$ cat config.mk
export PLATFORM = ihp-sg13g2
export DESIGN_NAME = bus_to_uart
export DESIGN_NICKNAME = d
export VERILOG_FILES = /design/src/rtl/bus_uart_pkg.sv /design/src/rtl/uart_byte_tx.sv /design/src/rtl/bus_to_uart.sv
export SDC_FILE = /design/constraint.sdc
export NUM_CORES = 1
export LEC_CHECK = 0
export BUFFER_PORTS_ARGS = -buffer_cell sg13g2_buf_2
export CORE_MARGIN = 20
export CORE_UTILIZATION = 40
export DETAILED_ROUTE_END_ITERATION = 16
export GPL_ROUTABILITY_DRIVEN = 0
export GPL_TIMING_DRIVEN = 0
export SYNTH_ARGS = -nofsm -noshare
export SYNTH_HDL_FRONTEND = slang
export SYNTH_HIERARCHICAL = 1
export SYNTH_SLANG_ARGS = --single-unit
$ cat constraint.sdc
create_clock -name clk_50mhz -period 2.39 [get_ports clk_50mhz]
set_input_delay 0.478 -clock clk_50mhz [delete_from_list [all_inputs] [get_ports clk_50mhz]]
set_output_delay 0.478 -clock clk_50mhz [all_outputs]
set_load 0.01 [all_outputs]
$ cat src/rtl/bus_uart_pkg.sv
// Shared definitions for the sample-word UART path.
//   tx_state_e : per-byte line sequencer state
//   SYNC_BYTE  : marker byte sent ahead of each word when enabled
//   baud_div() : clocks per bit, rounded to nearest
package bus_uart_pkg;

  localparam logic [7:0]  SYNC_BYTE  = 8'hA5;
  localparam int unsigned WORD_BYTES = 8;

  typedef enum logic [1:0] {
    ST_IDLE  = 2'd0,
    ST_START = 2'd1,
    ST_DATA  = 2'd2,
    ST_STOP  = 2'd3
  } tx_state_e;

  // Clocks per bit; rounding keeps the line rate error below half a clock.
  function automatic int unsigned baud_div(input int unsigned clk_hz,
                                           input int unsigned baud);
    return (clk_hz + baud / 2) / baud;
  endfunction

endpackage

$ cat src/rtl/uart_byte_tx.sv
// 8N1 byte serialiser with its own baud counter.
//   clk, rst : clock, synchronous active-high reset
//   start_i  : request to send byte_i; honoured in IDLE or on the last stop-bit clock
//   byte_i   : byte to send, LSB first
//   done_c   : high on the final clock of a stop bit (combinational)
//   tx       : registered line output, idle high
//   busy     : registered, high whenever the sequencer is not idle
module uart_byte_tx
  import bus_uart_pkg::*;
#(
  parameter int unsigned DIV = 434
) (
  input  logic       clk,
  input  logic       rst,
  input  logic       start_i,
  input  logic [7:0] byte_i,
  output logic       done_c,
  output logic       tx,
  output logic       busy
);

  localparam int unsigned   CW      = (DIV > 1) ? $clog2(DIV) : 1;
  localparam logic [CW-1:0] CNT_MAX = CW'(DIV - 1);

  tx_state_e     state_q, state_d;
  logic [CW-1:0] cnt_q, cnt_d;
  logic [2:0]    bit_q, bit_d;
  logic [7:0]    data_q, data_d;
  logic          tx_q, tx_d;
  logic          busy_q, busy_d;
  logic          wrap;

  assign wrap   = (cnt_q == CNT_MAX);
  assign done_c = (state_q == ST_STOP) && wrap;
  assign tx     = tx_q;
  assign busy   = busy_q;

  // Next-state: bit boundaries only on baud-counter wrap; a start request at
  // the end of a stop bit chains straight into the next start bit.
  always_comb begin
    state_d = state_q;
    cnt_d   = wrap ? '0 : cnt_q + CW'(1);
    bit_d   = bit_q;
    data_d  = data_q;
    tx_d    = tx_q;
    case (state_q)
      ST_IDLE: begin
        cnt_d = '0;
        tx_d  = 1'b1;
        if (start_i) begin
          state_d = ST_START;
          data_d  = byte_i;
          tx_d    = 1'b0;
        end
      end
      ST_START: begin
        if (wrap) begin
          state_d = ST_DATA;
          bit_d   = '0;
          tx_d    = data_q[0];
        end
      end
      ST_DATA: begin
        if (wrap) begin
          if (bit_q == 3'd7) begin
            state_d = ST_STOP;
            tx_d    = 1'b1;
          end else begin
            bit_d  = bit_q + 3'd1;
            data_d = {1'b0, data_q[7:1]};
            tx_d   = data_q[1];
          end
        end
      end
      ST_STOP: begin
        if (wrap) begin
          if (start_i) begin
            state_d = ST_START;
            data_d  = byte_i;
            tx_d    = 1'b0;
          end else begin
            state_d = ST_IDLE;
            tx_d    = 1'b1;
          end
        end
      end
      default: begin
        state_d = ST_IDLE;
        tx_d    = 1'b1;
      end
    endcase
    busy_d = (state_d != ST_IDLE);
  end

  // State and output registers.
  always_ff @(posedge clk) begin
    if (rst) begin
      state_q <= ST_IDLE;
      cnt_q   <= '0;
      bit_q   <= '0;
      data_q  <= '0;
      tx_q    <= 1'b1;
      busy_q  <= 1'b0;
    end else begin
      state_q <= state_d;
      cnt_q   <= cnt_d;
      bit_q   <= bit_d;
      data_q  <= data_d;
      tx_q    <= tx_d;
      busy_q  <= busy_d;
    end
  end

endmodule

$ cat src/rtl/bus_to_uart.sv
// Sample-word to UART bridge: one-word holding buffer in front of a
// byte sequencer that streams each 64-bit word (optionally sync-prefixed)
// over an 8N1 line.
//   clk_50mhz, rst : clock, synchronous active-high reset
//   word_in/valid  : packed samples, byte k = word_in[8k+7:8k]
//   word_ready     : holding buffer empty (combinational from state and rst)
//   tx, busy       : line output (idle high), frame in progress
//   overrun        : one-clock pulse per dropped word
//   drop_cnt       : saturating dropped-word count
module bus_to_uart
  import bus_uart_pkg::*;
#(
  parameter int unsigned CLK_HZ  = 50_000_000,
  parameter int unsigned BAUD    = 115200,
  parameter bit          SYNC_EN = 1'b1
) (
  input  logic        clk_50mhz,
  input  logic        rst,
  input  logic [63:0] word_in,
  input  logic        word_valid,
  output logic        word_ready,
  output logic        tx,
  output logic        busy,
  output logic        overrun,
  output logic [7:0]  drop_cnt
);

  localparam int unsigned DIV      = baud_div(CLK_HZ, BAUD);
  localparam int unsigned NBYTES   = WORD_BYTES + 32'(SYNC_EN);
  localparam logic [3:0]  LAST_IDX = 4'(NBYTES - 1);

  logic [63:0] hold_q, hold_d;
  logic        hold_full_q, hold_full_d;
  logic [63:0] shift_q, shift_d;
  logic [3:0]  idx_q, idx_d;
  logic        overrun_q, overrun_d;
  logic [7:0]  drop_q, drop_d;

  logic        accept_c;
  logic        load_c;
  logic        next_c;
  logic        start_c;
  logic [7:0]  byte_c;
  logic        tx_done_c;
  logic        tx_busy;

  assign word_ready = !hold_full_q && !rst;
  assign accept_c   = word_valid && word_ready;
  // Another byte of the active word follows this stop bit.
  assign next_c     = tx_done_c && (idx_q != LAST_IDX);
  // Start a new word from the hold buffer: when idle, or seamlessly after the
  // last stop bit of the previous word.
  assign load_c     = hold_full_q && (!tx_busy || (tx_done_c && (idx_q == LAST_IDX)));
  assign start_c    = !rst && (load_c || next_c);

  assign overrun  = overrun_q;
  assign drop_cnt = drop_q;

  // Hold buffer, byte sequencing and drop accounting.
  always_comb begin
    hold_d      = hold_q;
    hold_full_d = hold_full_q;
    shift_d     = shift_q;
    idx_d       = idx_q;
    byte_c      = shift_q[7:0];

    if (accept_c) begin
      hold_d      = word_in;
      hold_full_d = 1'b1;
    end

    if (next_c) begin
      byte_c  = shift_q[7:0];
      shift_d = {8'h00, shift_q[63:8]};
      idx_d   = idx_q + 4'd1;
    end else if (load_c) begin
      hold_full_d = 1'b0;
      idx_d       = '0;
      if (SYNC_EN) begin
        byte_c  = SYNC_BYTE;
        shift_d = hold_q;
      end else begin
        byte_c  = hold_q[7:0];
        shift_d = {8'h00, hold_q[63:8]};
      end
    end

    overrun_d = word_valid && hold_full_q;
    drop_d    = drop_q;
    if (overrun_d && (drop_q != 8'hFF)) begin
      drop_d = drop_q + 8'd1;
    end
  end

  always_ff @(posedge clk_50mhz) begin
    if (rst) begin
      hold_q      <= '0;
      hold_full_q <= 1'b0;
      shift_q     <= '0;
      idx_q       <= '0;
      overrun_q   <= 1'b0;
      drop_q      <= '0;
    end else begin
      hold_q      <= hold_d;
      hold_full_q <= hold_full_d;
      shift_q     <= shift_d;
      idx_q       <= idx_d;
      overrun_q   <= overrun_d;
      drop_q      <= drop_d;
    end
  end

  uart_byte_tx #(
    .DIV (DIV)
  ) u_byte_tx (
    .clk     (clk_50mhz),
    .rst     (rst),
    .start_i (start_c),
    .byte_i  (byte_c),
    .done_c  (tx_done_c),
    .tx      (tx),
    .busy    (tx_busy)
  );

  assign busy = tx_busy;

endmodule

==> impl_results.md <==
- Status: complete, but fails checks
- Failing checks: fanout limit
- Ys Warns: 4
- Power Density: 364 nW/um^2
- Vias in the first global route: 8090
- First-pass GRT wire length: 53700 um
- Lkg Pwr: 1300 nW
- Largest net degree at the start of global routing: 17
- HP Class: in -> reg
- Total CTS buffers: 49
- Starting Density: 0.409
- Min cycle time layout: 2240 ps
- Metal4 routed WL: 1550 um
- Largest family of logic cells by synthesized area: simple AND/OR/NAND/NOR gates
- Max-cap viol count: 0
- Family with the most delay on the worst path: buffers and inverters
- Die W: 241 um
- Most used cell along the critical path: buf_8
- Sequential share of the synthesized area: 0.505
- Final period util: 0.939
- Clock power share: 0.391
- Worst skew pair latency: 380 ps
- DRT iter0 DRCs: 406
- Max-fanout violation count: 1
- Synth top cells by count: dfrbpq_1, nor4_1, nand2_1
- Wirelength per Cell: 26.3 um
- TNS Setup: 0 ps
- N_diodes: 0
- Antenna-violating nets left: 0
- Simple-gate area share of the yosys netlist: 0.272
- I/O pin total: 79
- P_int: 6.19 mW
- CP peak stage delay: 180 ps
- VDD IR max: 4540 uV
- DP Worst Slack: -1120 ps
- FF+latch count, synth: 166
- Fmax: 0.446 GHz
- WP data arrival: 2490 ps
- FP Rows: 52
- Crit start category: register
- Mean Syn Cell Area: 17.0 sq um
- Hpwl dp: 27000 um
- Mux share of post-synthesis cell area: 0.0113
- Critical path class: reg -> reg
- CTS tree: done
- Comb power frac: 0.066
- CP endpoint kind: register
- Initial antenna violation count: 0
- Nets@finish: 1412
- RSZ-0062 raised after global routing: yes
- Clock sink total: 166
- Unique masters post-synth: 35
- Clk_skew: 10.9 ps
- N_taps: 0
- Port Buffer Count: 77
- Die Ht: 241 um
- Die ar.: 57900 sq um
- CP bufs+invs: 11
- GRT Residual Overflow: 0
- Clock transition at the registers of the reported paths: 30 ps
- Cell taking the most area after synthesis: dfrbpq_1
- Slew at the pin closest to its max-slew limit: 441 ps
- Synthesized cell area: 16100 sq um
- Core region area: 39300 sq um
- # setup viols final: 0
- Area share of the largest cell type after synthesis: 0.505
- Metal3 WL: 15000 um
- GRT Total Usage: 0.0795
- Clock Tree Root: buf_8
- Count leader, synth: dfrbpq_1
- Worst-path maximum fanout: 8
- WP data required: 2630 ps
- DRC violation count after routing: 0
- Slowest CP cell: dfrbpq_1
- Fraction of layout cells with a size suffix above 1: 0.173
- Psw: 1.26 mW
- Sw Ratio: 0.169
- Layout area overhead: 27.1%
- Via density: 5.94
- Mapped Cells: 947
- Ranking of synthesized cells by area: dfrbpq_1, nor4_1, a221oi_1
- Compound-Gate Fraction of Synth Area: 0.122
- Xor/xnor share of the synthesized area: 0.00721
- Vias: 8019
- Sequential share of power: 0.543
- Cells along the critical path: buf_8, buf_8, and4_1, nand4_1, buf_4, buf_8, nor2_2, buf_8, and4_1, buf_8, buf_16, buf_8, buf_16, nor3_2, nor2_2, buf_2, buf_8, nor2b_2, nor3_1, nor4_2, a21oi_1
- CTS H-Tree Depth: 5
- CTS Buffer Depth: 3
- Rel. slew slack: 0.824
- Final hold slack: 262 ps
- Final WL: 35400 um
- Setup WS post-layout: 147 ps
- Metal2 wire length: 18900 um
- Initial DRT Pass Iterations: 5
- Top_reg_cell synth: dfrbpq_1
- Final count of hold timing violations: 0
- Pins Over Slew Limit: 0
[cell type report]
type	instances	area, sq um
tie cells	166	1200
multi-input cells	665	6680
clock buffers	49	1500
fillers	2266	18900
inverters	10	59.9
repair buffers	184	1620
clock inverters	6	32.7
plain buffers	103	1240
flip-flops and latches	166	8130
[placed cells by master (no fill, tap or decap), types with 4 or more instances in the layout]
master and n:
xnor2_1 5, nand2_1 86, and3_1 9, tiehi 166, a221oi_1 58, nor2_1 79
buf_2 120, nor4_2 11, nand3_1 27, mux2_1 10, and4_1 5, a22oi_1 10
nor4_1 103, o21ai_1 80, nand2b_1 83, nor2_2 5, and2_1 13, buf_4 17
buf_1 126, nand4_1 14, buf_16 18, nor3_1 9, nor2b_1 10, or2_1 4
buf_8 55, dfrbpq_1 166, inv_1 15, a21oi_1 28
[cell families after synthesis]
logic type / after synthesis
other: 2
buffers and inverters: 114
xor gates and xnor gates: 8
and+or+nand+nor: 468
DFF: 166
AOI/OAI and AO/OA: 179
muxes: 10
[what timing repair did]
| action | CTS | global route |
|---|---|---|
| setup buffers | 3 | 9 |
| hold buffers | 0 | 0 |
| endpoints found under the setup margin | 74 | 49 |
| gates resized for setup | 23 | 10 |
| pin swaps | 5 | 3 |
[metrics by stage]
| stage | util | instances | total power [mW] | area [sq um] |
|---|---|---|---|---|
| 6_report | 0.520 | 1349 | 7.46 | 20500 |
| 5_1_grt | 0.520 | 1349 | 7.69 | 20500 |
| 4_1_cts | 0.517 | 1341 | 7.48 | 20300 |
| 3_5_place_dp | 0.475 | 1283 | 4.56 | 18700 |
| 3_3_place_gp | 0.457 | 1188 | 4.52 | 18000 |
| 2_1_floorplan | - | 1111 | 4.37 | 17300 |
[sequential cells by signal (all words and copies together), names as in the netlist]
name,flops
drop_cnt,8
u_byte_tx/busy,1
u_byte_tx/data_q,8
overrun,1
hold_full_q,1
hold_q,64
u_byte_tx/state_q,2
idx_q,4
u_byte_tx/tx,1
u_byte_tx/bit_q,3
shift_q,64
u_byte_tx/cnt_q,9
[power groups by stage]
| stage | Combinational [mW] | Clock [mW] | Sequential, mW |
|---|---|---|---|
| after floorplan | 0.323 | 0 | 4.05 |
| after global placement | 0.442 | 0 | 4.08 |
| after detailed placement | 0.476 | 0 | 4.08 |
| after CTS | 0.483 | 2.95 | 4.05 |
| after global routing | 0.547 | 3.08 | 4.06 |
| final | 0.490 | 2.92 | 4.05 |
[worst min-delay path, delay by kind of cell]
family          cells  cell delay [ps]
buf+inv             1               60
compound gates      1               40
simple gates        1               30
[final timing paths]
path,from,end,slack [ps],cells after the start
hold reg to reg,hold_q[31]$_SDFFE_PP0P_,hold_q[31]$_SDFFE_PP0P_,300,2
setup / recovery,u_byte_tx/cnt_q[0]$_SDFF_PP0_,u_byte_tx/tx$_SDFFE_PP1P_,150,21
setup reg to reg,u_byte_tx/cnt_q[0]$_SDFF_PP0_,u_byte_tx/tx$_SDFFE_PP1P_,150,21
hold / removal,word_in[30],hold_q[30]$_SDFFE_PP0P_,260,3
[per-layer routing]
layer / GRT usage / share of wire / vias to the layer above
Metal2: 0.201 / 0.53 / 3603
Metal4: 0.00240 / 0.044 / 0
Metal1: - / - / 4203
Metal5: 0 / 0 / -
Metal3: 0.123 / 0.42 / 213
No activity file was read; power rests on OpenSTA's default activity.
